Note: the PDK is modified. The flow below ran on ASAP7 with modified .lib files, in which the cells' delays, pin capacitances and power were randomly rescaled. The results are therefore not those of the original ASAP7. The other PDK files (.lef, .gds, wire RC) are unchanged.

### config.mk
export PLATFORM = asap7
export DESIGN_NAME = sata_oob_generator_flat
export DESIGN_NICKNAME = d
export VERILOG_FILES = /design/src/rtl/sata_oob_generator_pkg.sv /design/src/rtl/sata_oob_generator_if.sv /design/src/rtl/sata_oob_generator_timer.sv /design/src/rtl/sata_oob_generator.sv /design/src/flat_wrapper.sv
export SDC_FILE = /design/constraint.sdc
export NUM_CORES = 1
export LEC_CHECK = 0
export ABC_CLOCK_PERIOD_IN_PS = 465
export BUFFER_PORTS_ARGS = -buffer_cell BUFx2_ASAP7_75t_R
export CORE_MARGIN = 2
export CORE_UTILIZATION = 35
export CORNER = WC
export DETAILED_ROUTE_END_ITERATION = 8
export PLACE_DENSITY = 0.53
export SLEW_MARGIN = 10
export SYNTH_ARGS = -nofsm -noshare
export SYNTH_HDL_FRONTEND = slang
export SYNTH_SLANG_ARGS = --single-unit
export WC_NLDM_LIB_FILES = /design/modified/asap7sc7p5t_AO_RVT_SS_nldm_211120.lib /design/modified/asap7sc7p5t_INVBUF_RVT_SS_nldm_220122.lib /design/modified/asap7sc7p5t_OA_RVT_SS_nldm_211120.lib /design/modified/asap7sc7p5t_SIMPLE_RVT_SS_nldm_211120.lib /design/modified/asap7sc7p5t_SEQ_RVT_SS_nldm_220123.lib
### constraint.sdc
# times in ps, capacitances in fF
create_clock -name clk -period 465 [get_ports clk]
set_input_delay 69.75 -clock clk [delete_from_list [all_inputs] [get_ports clk]]
set_output_delay 69.75 -clock clk [all_outputs]
set_load 2 [all_outputs]
### src/rtl/sata_oob_generator_pkg.sv
// Shared OOB command/state types and the UI-to-clock-cycle rounding helper
// used by the SATA/SAS OOB sequence generator.
package sata_oob_pkg;

    typedef enum logic [1:0] {
        OOB_INIT = 2'd0,
        OOB_WAKE = 2'd1,
        OOB_SAS  = 2'd2,
        OOB_RSVD = 2'd3
    } oob_cmd_t;

    typedef enum logic [1:0] {
        ST_IDLE  = 2'd0,
        ST_BURST = 2'd1,
        ST_GAP   = 2'd2,
        ST_DONE  = 2'd3
    } oob_state_t;

    // OOB UI rate in kHz (1.5 GHz)
    localparam int REFFREQ    = 1_500_000;
    localparam int BURST_UI   = 160;
    localparam int GAPINIT_UI = 480;
    localparam int GAPWAKE_UI = 160;
    localparam int GAPSAS_UI  = 1440;

    // Round-to-nearest conversion of an OOB UI count into clk cycles.
    function automatic int oob_cycles(input int ui, input int clkfreq);
        longint prod;
        prod = longint'(ui) * longint'(clkfreq) + longint'(REFFREQ / 2);
        return int'(prod / longint'(REFFREQ));
    endfunction

endpackage

### src/rtl/sata_oob_generator_if.sv
// Command/status bundle between the link-layer OOB FSM (master) and the
// generator (slave). Optional cfg_* fields exist with SATA_OOB_GEN_PROG_TIMING_EN.
interface sata_oob_generator_if;
    logic       cmd_valid;
    logic [1:0] cmd_type;
    logic       cmd_ready;
    logic       abort;
    logic       oobfinish;
    logic       busy;
    logic       done;
    logic       txelecidle;
`ifdef SATA_OOB_GEN_PROG_TIMING_EN
    logic [7:0] cfg_burst;
    logic [7:0] cfg_gap;

    modport master (
        output cmd_valid, cmd_type, abort, oobfinish, cfg_burst, cfg_gap,
        input  cmd_ready, busy, done, txelecidle
    );
    modport slave (
        input  cmd_valid, cmd_type, abort, oobfinish, cfg_burst, cfg_gap,
        output cmd_ready, busy, done, txelecidle
    );
`else
    modport master (
        output cmd_valid, cmd_type, abort, oobfinish,
        input  cmd_ready, busy, done, txelecidle
    );
    modport slave (
        input  cmd_valid, cmd_type, abort, oobfinish,
        output cmd_ready, busy, done, txelecidle
    );
`endif
endinterface

### src/rtl/sata_oob_generator_timer.sv
// Loadable down-counter with terminal-count flag; one instance times both
// bursts and gaps by being reloaded with (length - 1) at each phase start.
module sata_oob_timer #(
    parameter int CW = 8
) (
    input  logic          clk,
    input  logic          reset_n,
    input  logic          clear,
    input  logic          load,
    input  logic [CW-1:0] load_val,
    output logic          tc
);

    logic [CW-1:0] cnt_q;

    always_ff @(posedge clk or negedge reset_n) begin
        if (!reset_n) begin
            cnt_q <= '0;
        end else if (clear) begin
            cnt_q <= '0;
        end else if (load) begin
            cnt_q <= load_val;
        end else if (cnt_q != '0) begin
            cnt_q <= cnt_q - CW'(1);
        end
    end

    assign tc = (cnt_q == '0);

endmodule

### src/rtl/sata_oob_generator.sv
// SATA/SAS OOB burst/gap sequencer driving the GT electrical-idle control.
// Define SATA_OOB_GEN_PROG_TIMING_EN to allow per-command burst/gap overrides.
module sata_oob_generator
    import sata_oob_pkg::*;
#(
    parameter int CLKFREQ   = 150_000,
    parameter int AMOUNT    = 6,
    parameter int BURSTUI   = BURST_UI,
    parameter int GAPINITUI = GAPINIT_UI,
    parameter int GAPWAKEUI = GAPWAKE_UI,
    parameter int GAPSASUI  = GAPSAS_UI
) (
    input  logic                 clk,
    input  logic                 reset_n,
    sata_oob_generator_if.slave  bus
);

    localparam int BURST_CYC   = oob_cycles(BURSTUI, CLKFREQ);
    localparam int GAPINIT_CYC = oob_cycles(GAPINITUI, CLKFREQ);
    localparam int GAPWAKE_CYC = oob_cycles(GAPWAKEUI, CLKFREQ);
    localparam int GAPSAS_CYC  = oob_cycles(GAPSASUI, CLKFREQ);

    localparam int MAX_AB  = (BURST_CYC > GAPINIT_CYC) ? BURST_CYC : GAPINIT_CYC;
    localparam int MAX_CD  = (GAPWAKE_CYC > GAPSAS_CYC) ? GAPWAKE_CYC : GAPSAS_CYC;
    localparam int MAX_CYC = (MAX_AB > MAX_CD) ? MAX_AB : MAX_CD;
    localparam int DW      = $clog2(MAX_CYC);
`ifdef SATA_OOB_GEN_PROG_TIMING_EN
    localparam int CW      = (DW > 8) ? DW : 8;
`else
    localparam int CW      = DW;
`endif
    localparam int BW      = $clog2(AMOUNT);

    localparam logic [CW-1:0] BURST_M1   = CW'(BURST_CYC - 1);
    localparam logic [CW-1:0] GAPINIT_M1 = CW'(GAPINIT_CYC - 1);
    localparam logic [CW-1:0] GAPWAKE_M1 = CW'(GAPWAKE_CYC - 1);
    localparam logic [CW-1:0] GAPSAS_M1  = CW'(GAPSAS_CYC - 1);
    localparam logic [BW-1:0] LAST_BURST = BW'(AMOUNT - 1);

    if (BURST_CYC < 2 || GAPINIT_CYC < 2 || GAPWAKE_CYC < 2 || GAPSAS_CYC < 2) begin : g_bad_timing
        $error("sata_oob_generator: derived burst/gap cycle count below 2");
    end
    if (AMOUNT < 2 || AMOUNT > 15) begin : g_bad_amount
        $error("sata_oob_generator: AMOUNT outside 2..15");
    end

    function automatic logic [CW-1:0] gap_m1_for(input oob_cmd_t t);
        case (t)
            OOB_WAKE: return GAPWAKE_M1;
            OOB_SAS:  return GAPSAS_M1;
            default:  return GAPINIT_M1;
        endcase
    endfunction

`ifdef SATA_OOB_GEN_PROG_TIMING_EN
    // Zero keeps the parameter-derived length; 1 is clamped up to 2 cycles.
    function automatic logic [CW-1:0] eff_len_m1(input logic [7:0] cfg, input logic [CW-1:0] dflt_m1);
        if (cfg == 8'd0)     return dflt_m1;
        else if (cfg < 8'd2) return CW'(1);
        else                 return CW'(cfg) - CW'(1);
    endfunction
`endif

    oob_state_t      state_q, state_d;
    logic [BW-1:0]   burst_cnt_q, burst_cnt_d;
    oob_cmd_t        cmd_in, type_q;
    logic            accept;
    logic            tmr_load, tmr_clear, tmr_tc;
    logic [CW-1:0]   tmr_val;
    logic [CW-1:0]   burst_m1_in, burst_m1_q, gap_m1;
    logic            txelecidle_q;

    assign cmd_in = oob_cmd_t'(bus.cmd_type);
    assign accept = bus.cmd_valid && (state_q == ST_IDLE);

`ifdef SATA_OOB_GEN_PROG_TIMING_EN
    logic [7:0] cfg_gap_q;

    assign burst_m1_in = eff_len_m1(bus.cfg_burst, BURST_M1);
    assign gap_m1      = eff_len_m1(cfg_gap_q, gap_m1_for(type_q));

    always_ff @(posedge clk) begin
        if (accept) begin
            burst_m1_q <= burst_m1_in;
            cfg_gap_q  <= bus.cfg_gap;
        end
    end
`else
    assign burst_m1_in = BURST_M1;
    assign burst_m1_q  = BURST_M1;
    assign gap_m1      = gap_m1_for(type_q);
`endif

    always_ff @(posedge clk) begin
        if (accept) begin
            type_q <= cmd_in;
        end
    end

    always_ff @(posedge clk or negedge reset_n) begin
        if (!reset_n) begin
            state_q     <= ST_IDLE;
            burst_cnt_q <= '0;
        end else begin
            state_q     <= state_d;
            burst_cnt_q <= burst_cnt_d;
        end
    end

    always_comb begin
        state_d     = state_q;
        burst_cnt_d = burst_cnt_q;
        tmr_load    = 1'b0;
        tmr_clear   = 1'b0;
        tmr_val     = burst_m1_q;
        case (state_q)
            ST_IDLE: begin
                if (accept && cmd_in != OOB_RSVD) begin
                    state_d  = ST_BURST;
                    tmr_load = 1'b1;
                    tmr_val  = burst_m1_in;
                end
            end
            ST_BURST: begin
                if (tmr_tc) begin
                    if (burst_cnt_q == LAST_BURST) begin
                        state_d = ST_DONE;
                    end else begin
                        burst_cnt_d = burst_cnt_q + BW'(1);
                        state_d     = ST_GAP;
                        tmr_load    = 1'b1;
                        tmr_val     = gap_m1;
                    end
                end
            end
            ST_GAP: begin
                if (tmr_tc) begin
                    state_d  = ST_BURST;
                    tmr_load = 1'b1;
                    tmr_val  = burst_m1_q;
                end
            end
            ST_DONE: begin
                burst_cnt_d = '0;
                state_d     = ST_IDLE;
            end
            default: state_d = ST_IDLE;
        endcase
        // Abort overrides every busy-state transition, including DONE.
        if (bus.abort && state_q != ST_IDLE) begin
            state_d     = ST_IDLE;
            burst_cnt_d = '0;
            tmr_load    = 1'b0;
            tmr_clear   = 1'b1;
        end
    end

    sata_oob_timer #(.CW(CW)) u_timer (
        .clk      (clk),
        .reset_n  (reset_n),
        .clear    (tmr_clear),
        .load     (tmr_load),
        .load_val (tmr_val),
        .tc       (tmr_tc)
    );

    // Masking the burst term with abort releases the line one cycle after an abort.
    always_ff @(posedge clk or negedge reset_n) begin
        if (!reset_n) begin
            txelecidle_q <= 1'b1;
        end else begin
            txelecidle_q <= ~(((state_q == ST_BURST) && !bus.abort) || bus.oobfinish);
        end
    end

    assign bus.cmd_ready  = (state_q == ST_IDLE);
    assign bus.busy       = (state_q != ST_IDLE);
    assign bus.done       = (state_q == ST_DONE);
    assign bus.txelecidle = txelecidle_q;

endmodule

### src/flat_wrapper.sv
// flat-port wrapper written by rule: the top's interface ports become plain ports
module sata_oob_generator_flat import sata_oob_pkg::*;
#(
    parameter int CLKFREQ   = 150_000,
    parameter int AMOUNT    = 6,
    parameter int BURSTUI   = BURST_UI,
    parameter int GAPINITUI = GAPINIT_UI,
    parameter int GAPWAKEUI = GAPWAKE_UI,
    parameter int GAPSASUI  = GAPSAS_UI
)
  (clk, reset_n, bus_cmd_valid, bus_cmd_type, bus_abort, bus_oobfinish, bus_cmd_ready, bus_busy, bus_done, bus_txelecidle);
  sata_oob_generator_if bus_i ();
  input  logic clk;
  input  logic reset_n;
  input wire logic [$bits(bus_i.cmd_valid)-1:0] bus_cmd_valid;
  input wire logic [$bits(bus_i.cmd_type)-1:0] bus_cmd_type;
  input wire logic [$bits(bus_i.abort)-1:0] bus_abort;
  input wire logic [$bits(bus_i.oobfinish)-1:0] bus_oobfinish;
  output wire logic [$bits(bus_i.cmd_ready)-1:0] bus_cmd_ready;
  output wire logic [$bits(bus_i.busy)-1:0] bus_busy;
  output wire logic [$bits(bus_i.done)-1:0] bus_done;
  output wire logic [$bits(bus_i.txelecidle)-1:0] bus_txelecidle;
  assign bus_i.cmd_valid = bus_cmd_valid;
  assign bus_i.cmd_type = bus_cmd_type;
  assign bus_i.abort = bus_abort;
  assign bus_i.oobfinish = bus_oobfinish;
  assign bus_cmd_ready = bus_i.cmd_ready;
  assign bus_busy = bus_i.busy;
  assign bus_done = bus_i.done;
  assign bus_txelecidle = bus_i.txelecidle;
  sata_oob_generator #(.CLKFREQ(CLKFREQ), .AMOUNT(AMOUNT), .BURSTUI(BURSTUI), .GAPINITUI(GAPINITUI), .GAPWAKEUI(GAPWAKEUI), .GAPSASUI(GAPSASUI)) u_core (.clk(clk), .reset_n(reset_n), .bus(bus_i));
endmodule
### asap7_excerpts/config.mk
# From asap7/config.mk (excerpt)
# A value set with ?= is a default, which the design's own settings replace.
export DONT_USE_CELLS          = *x1p*_ASAP7* *xp*_ASAP7*
export DONT_USE_CELLS          += SDF* ICG*
export IO_PLACER_H             ?= M4
export IO_PLACER_V             ?= M5
export PLACE_DENSITY ?= 0.60
export MIN_ROUTING_LAYER       ?= M2
export MIN_CLK_ROUTING_LAYER   ?= M4
export MAX_ROUTING_LAYER       ?= M7
### asap7_excerpts/tech.lef
# From asap7/lef/asap7_tech_1x_201209.lef (excerpt)
LAYER M2
  TYPE ROUTING ;
  DIRECTION HORIZONTAL ;
  WIDTH 0.018 ;
  PITCH 0.045 0.036 ;
END M2
LAYER M3
  TYPE ROUTING ;
  DIRECTION VERTICAL ;
  PITCH 0.036 ;
  WIDTH 0.018 ;
END M3
LAYER M4
  TYPE ROUTING ;
  DIRECTION HORIZONTAL ;
  PITCH 0.048 ;
  WIDTH 0.024 ;
END M4
LAYER M5
  TYPE ROUTING ;
  DIRECTION VERTICAL ;
  PITCH 0.048 ;
  WIDTH 0.024 ;
END M5
LAYER M6
  TYPE ROUTING ;
  DIRECTION HORIZONTAL ;
  PITCH 0.064 ;
  WIDTH 0.032 ;
END M6
LAYER M7
  TYPE ROUTING ;
  DIRECTION VERTICAL ;
  PITCH 0.064 ;
  WIDTH 0.032 ;
  TYPE ROUTING ;
  DIRECTION VERTICAL ;
END M7
# From asap7/lef/asap7sc7p5t_28_R_1x_220121a.lef (excerpt)
SITE asap7sc7p5t
  CLASS CORE ;
  SIZE 0.054 BY 0.270 ;
END asap7sc7p5t
### asap7_excerpts/setRC.tcl
# From asap7/setRC.tcl (excerpt)
# Resistance in kohm and capacitance in fF, per um of wire. Final timing uses extracted values instead.
set_layer_rc -layer M2 -resistance 4.62311E-02 -capacitance 1.84542E-01
set_layer_rc -layer M3 -resistance 3.63251E-02 -capacitance 1.53955E-01
set_layer_rc -layer M4 -resistance 2.03083E-02 -capacitance 1.89434E-01
set_layer_rc -layer M5 -resistance 1.93005E-02 -capacitance 1.71593E-01
set_layer_rc -layer M6 -resistance 1.18619E-02 -capacitance 1.76146E-01
set_layer_rc -layer M7 -resistance 1.25311E-02 -capacitance 1.47030E-01
set_wire_rc -signal -resistance 3.23151E-02 -capacitance 1.73323E-01
set_wire_rc -clock -resistance 5.13971E-02 -capacitance 1.44549E-01
### asap7_excerpts/modified/cells.lib
/* modified .lib: these are not the original PDK's values */
/* An excerpt, not the whole library; the values are the modified ones that the flow read. Cells:
   for some kinds of gate, the type with the most total area after synthesis (run 1). It also covers
   part of the worst setup path after synthesis (run 1). Delay tables are given for some arcs of
   that path, cut to the rows and columns near its slews and loads. Where several tables fit an
   arc's edges, the slowest sets its delay; tables that set no delay on this path are left out. The
   other tables are samples, cut to their first index points. All files have the units and
   conditions of the first. Everything else is left out. */
/* /design/modified/asap7sc7p5t_AO_RVT_SS_nldm_211120.lib (modified) */
library (asap7sc7p5t_AO_RVT_SS_nldm_211120) {
  delay_model : table_lookup;
  capacitive_load_unit (1,ff);
  leakage_power_unit : "1pW";
  time_unit : "1ps";
  voltage_unit : "1V";
  nom_voltage : 0.63;
  lu_table_template (delay_template_7x7_x1) {
    variable_1 : input_net_transition;
    variable_2 : total_output_net_capacitance;
  }
  cell (AO221x1_ASAP7_75t_R) {
    area : 0.1458;
    pin (Y) {
      direction : output;
      function : "(A1 * A2) + (B1 * B2) + (C)";
      max_capacitance : 46.08;
      timing () {
        related_pin : "A2";
        timing_sense : positive_unate;
        timing_type : combinational;
        when : "(A1 * B1 * !B2 * !C)";
        cell_fall (delay_template_7x7_x1) {
          index_1 ("20, 40");
          index_2 ("0.72, 1.44, 2.88");
          values ( \
            "53.3937, 59.5507, 69.6094", \
            "57.7214, 63.8984, 73.8823" \
          );
        }
      }
    }
    pin (A1) {
      direction : input;
      capacitance : 0.327866;
    }
    pin (A2) {
      direction : input;
      capacitance : 0.303501;
    }
    pin (B1) {
      direction : input;
      capacitance : 0.362742;
    }
    pin (B2) {
      direction : input;
      capacitance : 0.338296;
    }
    pin (C) {
      direction : input;
      capacitance : 0.335921;
    }
  }
  cell (AOI21x1_ASAP7_75t_R) {
    area : 0.11664;
    leakage_power () {
      value : 1248.05;
    }
    pin (Y) {
      direction : output;
      function : "(!A1 * !B) + (!A2 * !B)";
      max_capacitance : 23.04;
    }
    pin (A1) {
      direction : input;
      capacitance : 0.772088;
    }
    pin (A2) {
      direction : input;
      capacitance : 0.664014;
    }
    pin (B) {
      direction : input;
      capacitance : 0.799762;
    }
  }
}
/* /design/modified/asap7sc7p5t_INVBUF_RVT_SS_nldm_220122.lib (modified) */
library (asap7sc7p5t_INVBUF_RVT_SS_nldm_211120) {
  lu_table_template (delay_template_7x7_x1) {
    variable_1 : input_net_transition;
    variable_2 : total_output_net_capacitance;
  }
  cell (BUFx6f_ASAP7_75t_R) {
    area : 0.1458;
    leakage_power () {
      value : 3168.32;
    }
    pin (Y) {
      direction : output;
      function : "A";
      max_capacitance : 184.32;
      timing () {
        related_pin : "A";
        timing_sense : positive_unate;
        timing_type : combinational;
        cell_rise (delay_template_7x7_x1) {
          index_1 ("20, 40, 80");
          index_2 ("2.88, 5.76");
          values ( \
            "24.0031, 27.4588", \
            "30.065, 33.4987", \
            "38.6061, 42.2188" \
          );
        }
      }
    }
    pin (A) {
      direction : input;
      capacitance : 1.08566;
    }
  }
  cell (INVx1_ASAP7_75t_R) {
    area : 0.04374;
    leakage_power () {
      value : 636.442;
    }
    pin (Y) {
      direction : output;
      function : "!A";
      max_capacitance : 46.08;
      timing () {
        related_pin : "A";
        timing_sense : negative_unate;
        timing_type : combinational;
        cell_rise (delay_template_7x7_x1) {
          index_1 ("5, 10, 20");
          index_2 ("0.72, 1.44");
          values ( \
            "7.45202, 10.9675", \
            "8.77913, 12.3188", \
            "11.4075, 15.0216" \
          );
        }
      }
    }
    pin (A) {
      direction : input;
      capacitance : 0.497739;
    }
  }
}
/* /design/modified/asap7sc7p5t_OA_RVT_SS_nldm_211120.lib (modified) */
library (asap7sc7p5t_OA_RVT_SS_nldm_211120) {
  lu_table_template (delay_template_7x7_x1) {
    variable_1 : input_net_transition;
    variable_2 : total_output_net_capacitance;
  }
  cell (OA211x2_ASAP7_75t_R) {
    area : 0.11664;
    leakage_power () {
      value : 1885.56;
    }
    pin (Y) {
      direction : output;
      function : "(A1 * B * C) + (A2 * B * C)";
      max_capacitance : 92.16;
      timing () {
        related_pin : "B";
        timing_sense : positive_unate;
        timing_type : combinational;
        when : "(A1 * !A2 * C)";
        cell_rise (delay_template_7x7_x1) {
          index_1 ("10, 20, 40");
          index_2 ("1.44, 2.88, 5.76");
          values ( \
            "47.103, 54.7342, 67.5273", \
            "50.1948, 57.8182, 70.6056", \
            "56.2593, 63.8593, 76.6355" \
          );
        }
      }
    }
    pin (A1) {
      direction : input;
      capacitance : 0.452518;
    }
    pin (A2) {
      direction : input;
      capacitance : 0.481403;
    }
    pin (B) {
      direction : input;
      capacitance : 0.364942;
    }
    pin (C) {
      direction : input;
      capacitance : 0.375156;
    }
  }
}
/* /design/modified/asap7sc7p5t_SIMPLE_RVT_SS_nldm_211120.lib (modified) */
library (asap7sc7p5t_SIMPLE_RVT_SS_nldm_211120) {
  lu_table_template (delay_template_7x7_x1) {
    variable_1 : input_net_transition;
    variable_2 : total_output_net_capacitance;
  }
  power_lut_template (power_template_7x7_x1) {
    variable_1 : input_transition_time;
    variable_2 : total_output_net_capacitance;
  }
  cell (AND3x1_ASAP7_75t_R) {
    area : 0.08748;
    leakage_power () {
      value : 1221.32;
    }
    pin (Y) {
      direction : output;
      function : "(A * B * C)";
      max_capacitance : 46.08;
      internal_power () {
        related_pin : "C";
        rise_power (power_template_7x7_x1) {
          index_1 ("5, 10");
          index_2 ("0.72, 1.44");
          values ( \
            "0.0831941, 0.0862857", \
            "0.0812087, 0.0842315" \
          );
        }
      }
    }
    pin (A) {
      direction : input;
      capacitance : 0.499288;
    }
    pin (B) {
      direction : input;
      capacitance : 0.465131;
    }
    pin (C) {
      direction : input;
      capacitance : 0.464412;
    }
  }
  cell (AND5x2_ASAP7_75t_R) {
    area : 0.2916;
    pin (Y) {
      direction : output;
      function : "(A * B * C * D * E)";
      max_capacitance : 368.64;
      timing () {
        related_pin : "C";
        timing_sense : positive_unate;
        timing_type : combinational;
        cell_rise (delay_template_7x7_x1) {
          index_1 ("40, 80");
          index_2 ("5.76, 11.52");
          values ( \
            "70.3724, 88.7643", \
            "77.1329, 95.5931" \
          );
        }
      }
    }
    pin (A) {
      direction : input;
      capacitance : 0.847041;
    }
    pin (B) {
      direction : input;
      capacitance : 0.805444;
    }
    pin (C) {
      direction : input;
      capacitance : 0.830207;
    }
    pin (D) {
      direction : input;
      capacitance : 0.802606;
    }
    pin (E) {
      direction : input;
      capacitance : 0.789944;
    }
  }
  cell (NAND2x2_ASAP7_75t_R) {
    area : 0.1458;
    leakage_power () {
      value : 1611.43;
    }
    pin (Y) {
      direction : output;
      function : "(!A) + (!B)";
      max_capacitance : 92.16;
      timing () {
        related_pin : "A";
        timing_sense : negative_unate;
        timing_type : combinational;
        cell_fall (delay_template_7x7_x1) {
          index_1 ("20, 40, 80");
          index_2 ("1.44, 2.88, 5.76");
          values ( \
            "18.2613, 22.6228, 30.6848", \
            "22.7905, 28.0616, 37.2301", \
            "28.9549, 35.835, 47.1958" \
          );
        }
      }
    }
    pin (A) {
      direction : input;
      capacitance : 1.88078;
    }
    pin (B) {
      direction : input;
      capacitance : 2.0065;
    }
  }
  cell (NOR2x1_ASAP7_75t_R) {
    area : 0.08748;
    leakage_power () {
      value : 919.72;
    }
    pin (Y) {
      direction : output;
      function : "(!A * !B)";
      max_capacitance : 46.08;
      timing () {
        related_pin : "A";
        timing_sense : negative_unate;
        timing_type : combinational;
        cell_rise (delay_template_7x7_x1) {
          index_1 ("5, 10");
          index_2 ("0.72, 1.44, 2.88");
          values ( \
            "16.1759, 21.57, 32.2405", \
            "18.0691, 23.5032, 34.2176" \
          );
        }
      }
    }
    pin (A) {
      direction : input;
      capacitance : 1.05303;
    }
    pin (B) {
      direction : input;
      capacitance : 1.07033;
    }
  }
  cell (OR3x1_ASAP7_75t_R) {
    area : 0.08748;
    leakage_power () {
      value : 648.94;
    }
    pin (Y) {
      direction : output;
      function : "(A) + (B) + (C)";
      max_capacitance : 46.08;
      timing () {
        related_pin : "A";
        timing_sense : positive_unate;
        timing_type : combinational;
        cell_rise (delay_template_7x7_x1) {
          index_1 ("5, 10, 20");
          index_2 ("0.72, 1.44");
          values ( \
            "24.641, 30.8835", \
            "26.8749, 33.148", \
            "31.3298, 37.5697" \
          );
        }
      }
    }
    pin (A) {
      direction : input;
      capacitance : 0.499753;
    }
    pin (B) {
      direction : input;
      capacitance : 0.464922;
    }
    pin (C) {
      direction : input;
      capacitance : 0.465396;
    }
  }
  cell (TIEHIx1_ASAP7_75t_R) {
    area : 0.04374;
    leakage_power () {
      value : 0.552975;
    }
    pin (H) {
      direction : output;
      function : "1";
    }
  }
  cell (XNOR2x2_ASAP7_75t_R) {
    area : 0.16038;
    leakage_power () {
      value : 2525.57;
    }
    pin (Y) {
      direction : output;
      function : "(A * B) + (!A * !B)";
      max_capacitance : 92.16;
      timing () {
        related_pin : "A";
        timing_sense : positive_unate;
        timing_type : combinational;
        when : "B";
        cell_rise (delay_template_7x7_x1) {
          index_1 ("5, 10, 20");
          index_2 ("1.44, 2.88");
          values ( \
            "32.8704, 38.9367", \
            "34.2346, 40.303", \
            "36.9232, 42.9805" \
          );
        }
      }
      internal_power () {
        related_pin : "B";
        when : "!A";
        rise_power (power_template_7x7_x1) {
          index_1 ("5, 10, 20");
          index_2 ("1.44, 2.88, 5.76");
          values ( \
            "0.333997, 0.338762, 0.343375", \
            "0.330941, 0.335606, 0.340236", \
            "0.327926, 0.332618, 0.337271" \
          );
        }
      }
    }
    pin (A) {
      direction : input;
      capacitance : 0.956322;
    }
    pin (B) {
      direction : input;
      capacitance : 0.910318;
    }
  }
}
/* /design/modified/asap7sc7p5t_SEQ_RVT_SS_nldm_220123.lib (modified) */
library (asap7sc7p5t_SEQ_RVT_SS_nldm_220123) {
  lu_table_template (delay_template_7x7) {
    variable_1 : input_net_transition;
    variable_2 : total_output_net_capacitance;
  }
  power_lut_template (passive_power_template_7x1) {
    variable_1 : input_transition_time;
  }
  cell (DFFASRHQNx1_ASAP7_75t_R) {
    area : 0.37908;
    leakage_power () {
      value : 2722.99;
    }
    pin (QN) {
      direction : output;
      function : "IQN";
      max_capacitance : 46.08;
      timing () {
        related_pin : "CLK";
        timing_sense : non_unate;
        timing_type : rising_edge;
        cell_rise (delay_template_7x7) {
          index_1 ("5, 10, 20");
          index_2 ("2.88, 5.76");
          values ( \
            "104.786, 128.886", \
            "106.787, 130.886", \
            "110.813, 134.913" \
          );
        }
      }
    }
    pin (CLK) {
      direction : input;
      capacitance : 0.329826;
      internal_power () {
        when : "(!D * !RESETN * !SETN * !QN)";
        rise_power (passive_power_template_7x1) {
          index_1 ("5, 10, 20");
          values ( \
            "0.214391, 0.212803, 0.210288" \
          );
        }
      }
    }
    pin (D) {
      direction : input;
      capacitance : 0.401136;
    }
    pin (RESETN) {
      direction : input;
      capacitance : 0.535059;
    }
    pin (SETN) {
      direction : input;
      capacitance : 0.780072;
    }
    ff (IQN,IQNN) {
      clear : "!SETN";
      clocked_on : "CLK";
      next_state : "!D";
      preset : "!RESETN";
    }
  }
}
The following results are with the modified .lib, not the original.
# The excerpt's cells in the synthesized netlist (run 1)
[synth_cells_by_type]
columns = ["cell", "n", "area_um2"]
rows = [
  ["DFFASRHQNx1", 14, 5.307],
  ["XNOR2x2", 7, 1.123],
  ["AND3x1", 8, 0.700],
  ["AOI21x1", 5, 0.583],
  ["BUFx6f", 4, 0.583],
  ["NOR2x1", 6, 0.525],
  ["OA211x2", 4, 0.467],
  ["INVx1", 10, 0.437],
  ["NAND2x2", 3, 0.437],
  ["OR3x1", 5, 0.437],
  ["AND5x2", 1, 0.292],
  ["AO221x1", 1, 0.146],
  ["TIEHIx1", 1, 0.044],
  ["other types (17)", 37, 4.272],
  ["total", 106, 15.353],
]

# Cell delays on the worst setup path before layout (run 1)
# OpenSTA, ideal clock, no wires.
[synth_path_start]
kind = "register to register"
launch_clk_at_ps = 0.0
[synth_arcs]
columns = ["cell", "pins", "edge_in_out", "in_slew_ps", "fanout", "load_fF", "arc_delay_ps", "out_arrival_ps"]
rows = [
  ["DFFASRHQNx1", "CLK -> QN", "rise -> rise", 0.0, 5, 3.66, 109.3, 109.3],
  ["AND5x2", "C -> Y", "rise -> rise", 78.5, 6, 5.17, 75.0, 184.3],
  ["NAND2x2", "A -> Y", "rise -> fall", 46.1, 6, 3.60, 31.6, 215.9],
  ["AO221x1", "A2 -> Y", "fall -> fall", 32.9, 1, 0.57, 54.9, 270.8],
  ["BUFx3", "A -> Y", "fall -> fall", 19.7, 5, 3.20, 31.3, 302.1],
  ["OAI21x1", "A2 -> Y", "fall -> rise", 16.9, 1, 0.36, 18.5, 320.7],
  ["OA211x2", "B -> Y", "rise -> rise", 36.0, 1, 1.09, 53.2, 373.8],
  ["BUFx6f", "A -> Y", "rise -> rise", 23.6, 1, 0.40, 22.1, 395.9],
]
[synth_path_end]
t_arrival_ps = 395.9
required_ps = 430.2
path_slack_ps = 34.3

The following results are with the modified .lib, not the original.
==> results, run 1 <==
- The first-pass GRT wire length is ~400 µm.
- The maximum buffer depth of the clock tree is 2.
- In this run, post-CTS repair resized a total of 0 instances.
- The highest cell delay on the worst timing path is 123 ps.
- The top-level I/O count is 11.
- Setup repair after global routing left no endpoint under its margin.
- The final worst slack is roughly 45 ps.
- Dividing the detail-routed wire length by the instance count gives 1.44 µm.
- The final total negative setup slack is 0 ps.
- The count of pins over their slew limit was 0.
- The overall fraction of global-route tracks in use is 2.83%.
- On the critical path, the stage with the largest delay is an instance of DFFASRHQNx1.
- The number of detailed-route iterations in the first pass is 3.
- Clock skew on the completed layout was measured at 3.48 ps.
- STA classifies the critical path startpoint as a flop.
- The die width is 10.6 µm.
- The count of hold buffers inserted by post-cts repair is 0.
- At the pin with the least slew margin, the transition time is 101 ps.
- The clock latency on the worst-skew pair is ~55 ps.
- For this run, the top clock speed supported by timing is about 2400 MHz.
- The distinct cell type count of the synthesized netlist is 30.
- At the end of the flow the core is filled with cells to 42.9%.
- The clock network is responsible for 8.5% of the overall power.
- The data arrival at the endpoint of the critical path is 446 ps.
- The largest net degree at the start of global routing is 15.
- The total cell area at the placement stage is between 15 and 20 µm².
- Cells with a size suffix above 1 make up a little under two fifths of the layout.
- The CTS tree is done.
- The worst reg-to-reg setup slack is 45 ps.
- The net count of the finished layout is between 100 and 150.
- The minimum clock period after layout is 420 ps.
- The number of violations reported at the end of detailed-routing iteration 0 is 9.
- Of the total power, the share spent switching nets is between 30% and 40%.
- The number of warning messages in the yosys log is 1.
- The portion of synthesized cell area occupied by the leading cell type is roughly 35%.
- The worst setup path is captured at a flop.
- In the post-synthesis netlist, the biggest area contributors are DFFASRHQNx1 35%, XNOR2x2 7.3%, AND3x1 4.6%, BUFx6f 3.8%, DFFHQNx1 3.8%.
- The area of the placeable core is approximately 41 µm².
- The design area is around 17 µm².
- The analysis attributes to cell leakage a power of between 100 and 150 nW.
- 0 antenna diodes ended up in the layout.
- The ratio of final minimum period to clock period is 90.2%.
- The post-route non-filler standard cell count is 171.
- The critical path is of the reg -> reg type.
- The worst max-slew margin expressed relative to the limit is a little under 70%.
- The main flop type after synthesis is DFFASRHQNx1.
- Walking the worst path, the cells encountered are AND5x2 -> NAND2x2 -> AO221x1 -> OR3x1 -> AND3x2.
- Global routing finished with a remaining overflow of 0.
- The overall die area is 113 µm².
- The number of buffers added by the clock tree synthesis step is 3.
- In the routed layout, each cell is associated on average with a via count of 5.60.
- The total wirelength of the detailed-routed design is 246 µm.
- Averaged over all synthesized cells, the footprint is 0.145 µm².
- Counting instances in the post-synthesis netlist gives the leading cell types as 14 x DFFASRHQNx1, 10 x INVx1, 8 x AND3x1.
- The number of nets still failing antenna checks after routing is 0.
- The post-synthesis async set-or-reset flop share is 87.5%.
- The internal power consumption is 0.0986 mW.
- The portion of total power attributed to sequential cells is 38.4%.
- The count of filler cells inserted in the layout is 225.
- Once detailed placement completed, the half-perimeter wirelength came to between 150 and 200 µm.
- The number of hold violations in the final report is 0.
- The via count of the first global-routing pass is 866.
- The number of buffers inserted by port buffering is 10.
- Data on the critical path is required at its endpoint by 491 ps.
- In this run the cell area of the synthesized design comes to 15.4 µm².
- Once the clock tree was built, the setup fixing pass inserted 0 buffers.
- In this run the core area contains 23 standard-cell rows.
- The switching component of the power is roughly 0.057 mW.
- The most frequent cell after synthesis is DFFASRHQNx1.
- The die is 10.6 µm tall.
- Counting flops and latches in the post-synthesis netlist gives 16.
- Of the synthesized area, sequential elements account for between 30% and 40%.
- The flow ran to the end, and the final reports show no timing, DRC or antenna violations.
- IR analysis of the VDD net gives a maximum drop of 2.55 mV.
- Routability-driven placement finished with a final weighted congestion of 0.494.
- The growth of design area from synthesis to finish is 13.5%.
- OpenSTA, run right after detailed placement, puts the worst setup slack at 50.0 ps.
- The cell count after synthesis came out at 106.
- Along the worst path, the maximum fanout reaches 6.
- The initial core utilization is 37.8%.
- The biggest area consumer among synthesized cells is DFFASRHQNx1.
- For this run, design rule violations remaining after detail routing come to 0.
- Dividing total power by cell area gives a power density of approximately 9000 nW/µm².
- The number of placed instances, taps included is about 170.
- The clock root buffer is BUFx2.
- The via count of the routed design is 958.
- The share of power burned in combinational logic is a little over half.
- The number of max-capacitance violations reported is 0.
- The post-CTS clock slew at the launch and capture registers of the worst setup and hold paths is 32 ps.
- The number of clock sinks is 16.
- The H-tree level count is 1.
- Setup violations remaining at the end of the flow were counted as 0.
- The kind of path behind the tightest hold check is in -> async.
==> stage by stage <==
step,hold slack [ps],power [mW]
2_1_floorplan,23.5,0.144
3_3_place_gp,76.0,0.144
3_5_place_dp,76.1,0.144
4_1_cts,4.84,0.157
5_1_grt,4.19,0.163
6_report,6.77,0.156
==> power by group through the flow <==
stage | registers (mW) | clock network [mW] | logic, mW
after floorplan | 0.0591 | 0 | 0.0850
after global placement | 0.0605 | 0 | 0.0832
after detailed placement | 0.0608 | 0 | 0.0834
after CTS | 0.0600 | 0.0138 | 0.0836
after global routing | 0.0611 | 0.0146 | 0.0876
final | 0.0599 | 0.0133 | 0.0829
==> layer usage <==
layer / share of wire (%) / wire length, µm / GRT usage, % / vias up
M6: 0 / 0 / 0 / 0
M7: 0 / 0 / 0 / -
M5: 1.6 / 4 / 0.889 / 0
M2: 47 / 115 / 6.86 / 546
M3: 41 / 102 / 4.48 / 30
M1: - / - / - / 377
M4: 9.3 / 23 / 1.73 / 5
==> cell type report <==
type / count / area (µm²) / area share, %
clock buffers: 3 / 0.219 / 1.26
inverters: 10 / 0.437 / 2.51
multi-input cells: 69 / 7.93 / 45.5
well taps: 46 / 1.34 / 7.70
flip-flops and latches: 16 / 5.89 / 33.8
tie cells: 14 / 0.612 / 3.51
repair buffers: 13 / 0.991 / 5.69
==> worst paths after layout <==
check / from / to / depth (start not counted)
setup / recovery: u_core.u_timer.cnt_q[1] / u_core.burst_cnt_q[2] / 5
hold / removal: reset_n / u_core.burst_cnt_q[1] / 1
setup reg to reg: u_core.u_timer.cnt_q[1] / u_core.burst_cnt_q[2] / 5
hold reg to reg: u_core.burst_cnt_q[2] / u_core.burst_cnt_q[2] / 2
max in group asynchronous: reset_n / u_core.bus.txelecidle / 1
min in group clk: bus_oobfinish / u_core.bus.txelecidle / 2
==> cell families after synthesis <==
kind of cell    Yosys count  synth area share (%)
xor+xnor                  7                  7.31
buf+inv                  20                  9.69
flops                    16                  38.4
simple gates             38                  26.8
compound gates           24                  17.6
other cells               1                 0.285
==> cells in the final DEF (no fill, tap or decap), types with 5 or more instances in the layout <==
| cell | synthesis | layout |
|---|---|---|
| BUFx2 | 4 | 13 |
| AND3x1 | 8 | 8 |
| OR3x1 | 5 | 5 |
| TIEHIx1 | 1 | 14 |
| AOI21x1 | 5 | 5 |
| XNOR2x2 | 7 | 7 |
| DFFASRHQNx1 | 14 | 14 |
| INVx1 | 10 | 10 |
| AO21x1 | 6 | 6 |
| NOR2x1 | 6 | 6 |
==> registers in the layout, indices dropped and copies added, names as in the netlist <==
name	cells
u_core.state_q	2
u_core.u_timer.cnt_q	8
u_core.type_q	2
u_core.burst_cnt_q	3
u_core.bus.txelecidle	1
==> worst max-delay path, delay by kind of cell (launching register included) <==
| family | cells | cell delay [ps] |
|---|---|---|
| AOI/OAI and AO/OA | 1 | 79 |
| DFF | 1 | 123 |
| and+or+nand+nor | 4 | 188 |
(Power assumes the default switching activity.)
==> inputs of run 2 (changes only) <==
--- a/config.mk
+++ b/config.mk
@@ -5,13 +5,13 @@
 export SDC_FILE = /design/constraint.sdc
 export NUM_CORES = 1
 export LEC_CHECK = 0
-export ABC_CLOCK_PERIOD_IN_PS = 465
+export ABC_CLOCK_PERIOD_IN_PS = 340
 export BUFFER_PORTS_ARGS = -buffer_cell BUFx2_ASAP7_75t_R
 export CORE_MARGIN = 2
 export CORE_UTILIZATION = 35
 export CORNER = WC
 export DETAILED_ROUTE_END_ITERATION = 8
-export PLACE_DENSITY = 0.53
+export PLACE_DENSITY = 0.55
 export SLEW_MARGIN = 10
 export SYNTH_ARGS = -nofsm -noshare
 export SYNTH_HDL_FRONTEND = slang
==> constraint.sdc (replaced) <==
# times in ps, capacitances in fF
create_clock -name clk -period 340 [get_ports clk]
set_input_delay 51 -clock clk [delete_from_list [all_inputs] [get_ports clk]]
set_output_delay 51 -clock clk [all_outputs]
set_load 2 [all_outputs]
The following results are with the modified .lib, not the original.
==> run 2 against run 1 <==
- combinational power up 99%
- power up 65%
- sequential share of layout area down 5.0 points
- non-clock buffer count up 31
- sequential power up 26%
- maximum frequency up 11%
- largest cell class unchanged
- clock power up 37%
- worst hold slack better by 1.8 ps
- clock skew down 0.16 ps
- utilization up 7.5 points
- the flow now finishes with violations (setup timing)
- register-to-register slack worse by 85 ps
- largest power group unchanged
- critical endpoint is now u_core.u_timer.cnt_q[5]
- first-iteration DRC count rose to 2.8 times the previous value
==> results, run 2 (synthesized netlist as in run 1, its figures left out) <==
- Global routing used between 6 and 7% of the available M2 tracks.
- The library cells used most frequently in the layout, excluding fill and tap cells, are 30 x BUFx3, 14 x DFFASRHQNx1, 14 x TIEHIx1.
- In the final layout, the registers with the most flip-flops are u_core.u_timer.cnt_q: 8 flops, u_core.burst_cnt_q: 3 flops.
- For this run, the total global-route usage over all layers was measured as 3.12%.
- The required time at the worst-slack endpoint is between 300 and 400 ps.
- The H-tree level count is 1.
- The area growth from synthesis to layout is 33.2%.
- The tool flagged a number of max-cap violations equal to 0.
- The worst setup path is captured at a flop.
- VDD sags by at most 3.66 mV.
- The clock latency on the worst-skew pair is approximately 55 ps.
- The number of buffers inserted by port buffering is 10.
- The post-route non-filler standard cell count is between 200 and 250.
- The flow ran to the end, but the final reports show violations.
- The count of pins over their slew limit is 0.
- The register with the most flip-flops in the layout has 8 of them.
- Net switching is 33.9% of the power.
- In this run, the combinational gates consume 63.8% of the power.
- The number of buffers added by the clock tree synthesis step is 3.
- TritonCTS built the clock tree.
- The number of violations reported at the end of detailed-routing iteration 0 is 25.
- The share of post-route cells with drive strength above 1 is 51.9%.
- Summed over all layers, the global routing overflow is 0.
- The number of hold violations in the final report was 0.
- The number of detailed-route iterations in the first pass is 2.
- The dominant cell type by count on the critical path is OA211x2.
- The worst max-slew margin expressed relative to the limit is 74.6%.
- The checks that failed: setup timing.
- The total DRC errors in the routed layout is 0.
- The total inserted antenna cells is 0.
- In this run the worst path has a maximum fanout of 5.
- The number of clock sinks is 16.
- The peak clock frequency supported by timing is 2640 MHz.
- At the worst endpoint, the arrival time is 406 ps.
- Hold is met by 8.62 ps.
- The switching component of the power is between 0.08 and 0.09 mW.
- The via count of the first global-routing pass is 1011.
- The signal on the critical path passes through BUFx3 -> AND3x4 -> NAND2x2 -> OA211x2 -> NOR2x2 -> OA211x2.
- The die width is 10.6 µm.
- Once routing completed, OpenROAD measured the worst setup slack at -39.5 ps.
- Dividing the final minimum period by the clock period gives 112%.
- The sequential cells in the finished layout cover a total of 5.89 µm².
- The count of filler cells inserted in the layout is 236.
- The routed design has between 200 and 300 µm of wire.
- After the last flow step, the layout net total stands at 165.
- The first global-routing pass estimated 447 µm of wire.
- Setup repair after global routing could not meet its margin everywhere.
- The critical path is of the reg -> reg type.
- At the end of routability-driven placement, the weighted congestion stood at between 0.5 and 0.6.
- Once detail routing completed, the nets flagged for antenna violations numbered 0.
- Once placement completed, the tool counted placed cells totaling 190.
- For this run, the slowest stage of the critical path takes 98 ps.
- The worst setup timing slack at the placement stage is -51.3 ps.
- The portion of total power attributed to sequential cells is slightly below 30%.
- The sum of net half-perimeters after detailed placement is 224 µm.
- The register with the highest flop count is u_core.u_timer.cnt_q.
- The row count is 23.
- The setup-violating endpoint count in the final report is 13.
- For this design the top-level I/O count stands at 11.
- The post-detailed-route via-to-cell ratio is 5.24.
- The area of the multi-input gates is ~8 µm².
- The largest net degree at the start of global routing is 15.
- The M3 track demand over resource in global routing is 5.80%.
- The root buffer cell chosen for the clock tree is BUFx2.
- Leaving out fill and tap cells, the most frequent cell in the layout is BUFx3.
- The M4 usage is between 1.5 and 2%.
- The clock passes through at most 2 buffers.
- The most used routing layer in global routing is M2.
- Across all layers, the routed design uses 1059 vias.
- Dividing the detail-routed wire length by the instance count gives 1.36 µm.
- Counting I/O delays and the setup requirement, the final critical path takes 379 ps.
- In this run the worst hold path is classified as in -> async.
- The worst clock skew is about 3.3 ps.
- The initial core utilization is 37.8%.
- Internal power comes to roughly 0.17 mW.
- The clock network fraction of total power is 7.0%.
- In this run the standard cell core region covers 40.6 µm².
- The post-CTS clock slew at the launch and capture registers of the worst setup and hold paths is 32 ps.
- The kind of start point of the critical path is a flop.
- At the pin with the least slew margin, the transition time is 81.2 ps.
- The overall die area is 113 µm².
- In this run the vertical extent of the chip is 10.6 µm.
- Power spread over the standard cell area amounts to 12600 nW/µm².
- The standard cell with the maximum stage delay on the critical path is DFFASRHQNx1.
- The static leakage is 163 nW.
==> run 2: layout make-up <==
cell class	count	share of cell area, %
flip-flops and latches	16	28.8
well taps	46	6.56
inverters	10	2.21
multi-input cells	69	39.1
repair buffers	44	19.2
clock buffers	3	1.07
tie cells	14	2.99
==> run 2: layer usage <==
| layer | wire, µm | part of all wire (%) |
|---|---|---|
| M2 | 121 | 44 |
| M3 | 127 | 46 |
| M4 | 20 | 7.3 |
| M5 | 5 | 1.8 |
| M6 | 0 | 0 |
| M7 | 0 | 0 |
==> run 2: worst paths after layout <==
check,start,slack [ps],depth (start not counted),to
setup / recovery,u_core.state_q[1],-39,6,u_core.u_timer.cnt_q[5]
min in group clk,bus_oobfinish,22,3,u_core.bus.txelecidle
hold reg to reg,u_core.burst_cnt_q[0],126,2,u_core.burst_cnt_q[0]
hold / removal,reset_n,9,2,u_core.burst_cnt_q[2]
setup reg to reg,u_core.state_q[1],-39,6,u_core.u_timer.cnt_q[5]
max in group asynchronous,reset_n,282,2,u_core.bus.txelecidle
==> run 2: what timing repair did <==
action                                  4_1_cts  5_1_grt
pin swaps                                     7        5
hold endpoints to repair                     15        0
setup buffers                                 6        2
hold buffers                                  2        0
resized for setup                             8        4
endpoints found under the setup margin       14       16
gates cloned                                  1        0
==> run 2: stage by stage <==
stage / utilization (%) / total power, mW / TNS [ps] / cell area (µm²)
5_1_grt: 50.4 / 0.269 / -436 / 20.5
3_3_place_gp: 47.1 / 0.225 / -238 / 19.1
3_5_place_dp: 47.1 / 0.227 / -284 / 19.1
2_1_floorplan: - / 0.198 / -497 / 16.0
6_report: 50.4 / 0.258 / -322 / 20.5
4_1_cts: 49.9 / 0.257 / -369 / 20.2
==> run 2: power by group through the flow <==
stage | sequential (mW) | combinational, mW | clock, mW
detailed placement | 0.0766 | 0.150 | 0
global placement | 0.0762 | 0.149 | 0
finish | 0.0754 | 0.165 | 0.0182
global route | 0.0763 | 0.173 | 0.0199
CTS | 0.0756 | 0.163 | 0.0187
floorplan | 0.0808 | 0.117 | 0
==> run 2: critical path, delay by kind of cell, from the launching register on <==
family	cells	cell delay, ps
buf+inv	1	39
compound gates	2	125
simple gates	3	88
flops	1	98
==> inputs of run 3 (changes only) <==
--- a/config.mk
+++ b/config.mk
@@ -8,10 +8,10 @@
 export ABC_CLOCK_PERIOD_IN_PS = 340
 export BUFFER_PORTS_ARGS = -buffer_cell BUFx2_ASAP7_75t_R
 export CORE_MARGIN = 2
-export CORE_UTILIZATION = 35
+export CORE_UTILIZATION = 52
 export CORNER = WC
 export DETAILED_ROUTE_END_ITERATION = 8
-export PLACE_DENSITY = 0.55
+export PLACE_DENSITY = 0.75
 export SLEW_MARGIN = 10
 export SYNTH_ARGS = -nofsm -noshare
 export SYNTH_HDL_FRONTEND = slang
The following results are with the modified .lib, not the original.
==> run 3 against run 2 <==
- the flow still finishes with violations (setup timing)
- register-to-register slack barely moved
- critical path type unchanged
- routed wire length rose by 8.0%
- worst hold slack got worse by 4.6 ps
- clock power rose by 50%
- sequential power rose by 0.9%
- critical path depth fell by 1
- final area rose by 0.29%
- global-route usage rose by 0.94 points
==> results, run 3 (synthesized netlist as in run 1, its figures left out) <==
- The flip-flop count of the largest register, all copies and words added is 8.
- Clock tree synthesis selected as its root buffer the cell BUFx2.
- The number of buffers inserted by port buffering is 10.
- Compared with the post-synthesis result, the final layout area differs by 33.6%.
- For this design the static power due to leakage is 165 nW.
- The final worst slack is -38.4 ps.
- The row count is 19.
- The endpoint kind of the worst setup timing path is a flop.
- VDD sags by at most 7.18 mV.
- The count of pins over their slew limit is 0.
- The final hold slack is 4.05 ps.
- The number of violations reported at the end of detailed-routing iteration 0 is 22.
- The number of clock sinks is 16.
- Leaving out fill and tap cells, the most frequent cells in the layout are 34 x BUFx3, 14 x DFFASRHQNx1, 14 x TIEHIx1.
- The final-stage net count is ~170.
- Summed over all nets, wire length on M4 after detailed routing comes to ~30 µm.
- The routability-driven placement congestion ratio is slightly above 0.5.
- The detail route stage leaves a number of antenna-violating nets equal to 0.
- The final reports fail on setup timing.
- The peak clock frequency supported by timing is roughly 2600 MHz.
- The die width is 9.43 µm.
- The floorplan step set the die height to between 9 and 10 µm.
- Detailed placement ended at an HPWL of roughly 230 µm.
- The worst setup timing slack at the placement stage is -44.0 ps.
- Summing all placed instances gives a cell area of 19.0 µm².
- Entering global routing, the biggest net connects 15 pins.
- Walking the worst path, the cells encountered are AND5x2 -> NAND2x2 -> AO221x1 -> OAI21x1 -> OA211x2.
- The routed length per placed instance is 1.50 µm.
- The data arrival at the endpoint of the critical path is 408 ps.
- The number of hold violations in the final report was 0.
- In the finished design, the share of the clock period the worst path needs comes to 111%.
- The M3 routed wirelength is between 100 and 150 µm.
- The number of buffers added by the clock tree synthesis step is 3.
- The detailed router put a total of 111 µm of wire on M2.
- The power density normalized to cell area is 13300 nW/µm².
- Setup repair after global routing could not meet its margin everywhere.
- Counting I/O delays and the setup requirement, the final critical path takes 378 ps.
- The run finished, with violations left.
- More flip-flops sit in one register than any other, and that register is u_core.u_timer.cnt_q.
- The via count of the first global-routing pass was 1062.
- The overall die area is 89.0 µm².
- The overall fraction of global-route tracks in use is 4.05%.
- Summing all non-filler instances in the final layout gives an area of 20.5 µm².
- By startpoint and endpoint, the worst setup path is classified as reg -> reg.
- The top-level I/O count is 11.
- After detailed routing, the number of vias per cell comes to 5.81.
- The library cell used most frequently in the layout, excluding fill and tap cells, is BUFx3.
- The first TritonRoute pass finished after 2 iterations.
- The first global-routing pass estimated 459 µm of wire.
- Including well taps, the total number of placed cells is 183.
- The kind of start point of the critical path is a flop.
- For this run, design rule violations remaining after detail routing come to 0.
- The standard cell with the maximum stage delay on the critical path is DFFASRHQNx1.
- The initial core utilization is 56.0%.
- 0 antenna diodes ended up in the layout.
- The required time at the worst-slack endpoint is 369 ps.
- The CTS tree is done.
- The slew at the pin closest to its max-slew limit is 80.3 ps.
- The total wirelength of the detailed-routed design is 296 µm.
- The largest registers in the layout are u_core.u_timer.cnt_q: 8 flops, u_core.burst_cnt_q: 3 flops.
- Along the worst path, the maximum fanout reaches 5.
- The worst hold path belongs to the class in -> async.
- Headroom to the max-slew limit came out at 74.9%.
- The routed layout has 1144 vias.
- The H-tree level count is 1.
- The highest cell delay on the worst timing path is 105 ps.
- The area of the placeable core is 27.4 µm².
- The post-route non-filler standard cell count is 197.
- The worst clock skew is 4.56 ps.
- The setup-violating endpoint count in the final report is 13.
- The post-CTS clock slew at the launch and capture registers of the worst setup and hold paths is 37 ps.
- The longest clock path from root to sink contains 2 buffers.
- Summed over all layers, the global routing overflow is 0.
- The share of post-route cells with drive strength above 1 is 52.2%.
- The later pin in the worst-skew pair is clocked with a latency of 58 ps.
- The tool flagged a number of max-cap violations equal to 0.
run 3: power breakdown:
part | internal, mW | leakage, nW | switching [mW] | total (mW)
Sequential | 0.0638 | 24.1 | 0.0123 | 0.0761
Combinational | 0.101 | 138 | 0.0684 | 0.169
Clock | 0.0151 | 3.43 | 0.0122 | 0.0273
run 3: worst paths after layout:
| check | startpoint | endpoint | slack (ps) | depth (start not counted) |
|---|---|---|---|---|
| setup / recovery | u_core.u_timer.cnt_q[1] | u_core.burst_cnt_q[1] | -38 | 5 |
| max in group asynchronous | reset_n | u_core.bus.txelecidle | 283 | 2 |
| hold reg to reg | u_core.burst_cnt_q[0] | u_core.burst_cnt_q[0] | 119 | 2 |
| hold / removal | reset_n | u_core.u_timer.cnt_q[2] | 4 | 2 |
| min in group clk | bus_oobfinish | u_core.bus.txelecidle | 18 | 3 |
| setup reg to reg | u_core.u_timer.cnt_q[1] | u_core.burst_cnt_q[1] | -38 | 5 |
run 3: repair_timing:
action                                  CTS  global route
pin swaps                                12            10
cloned                                    0             0
resized for setup                         0            10
setup buffers                             4             4
endpoints found under the hold margin    15             0
endpoints found under the setup margin   13            16
hold buffers                              2             0
run 3: critical path, delay by kind of cell, from the launching register on:
kind	cells	cell delay, ps
and+or+nand+nor	2	92
DFF	1	105
AOI/OAI and AO/OA	3	152
run 3: layout make-up:
type,count,area (µm²)
well taps,38,1.11
multi-input cells,69,7.99
inverters,10,0.452
tie cells,14,0.612
flip-flops and latches,16,5.89
repair buffers,46,4.07
clock buffers,4,0.394
fillers,130,6.91
run 3: layer usage:
metal	GRT usage [%]	up-vias	part of all wire, %
M1	-	444	-
M2	7.90	624	38
M3	8.48	66	50
M4	2.10	10	10
M5	1.15	0	2.4
M6	0	0	0
M7	0	-	0
run 3: stage by stage:
step	TNS (ps)	power, mW	util [%]
2_1_floorplan	-497	0.198	-
3_3_place_gp	-235	0.224	69.2
3_5_place_dp	-308	0.227	69.2
4_1_cts	-367	0.259	72.5
5_1_grt	-464	0.282	74.8
6_report	-353	0.273	74.8
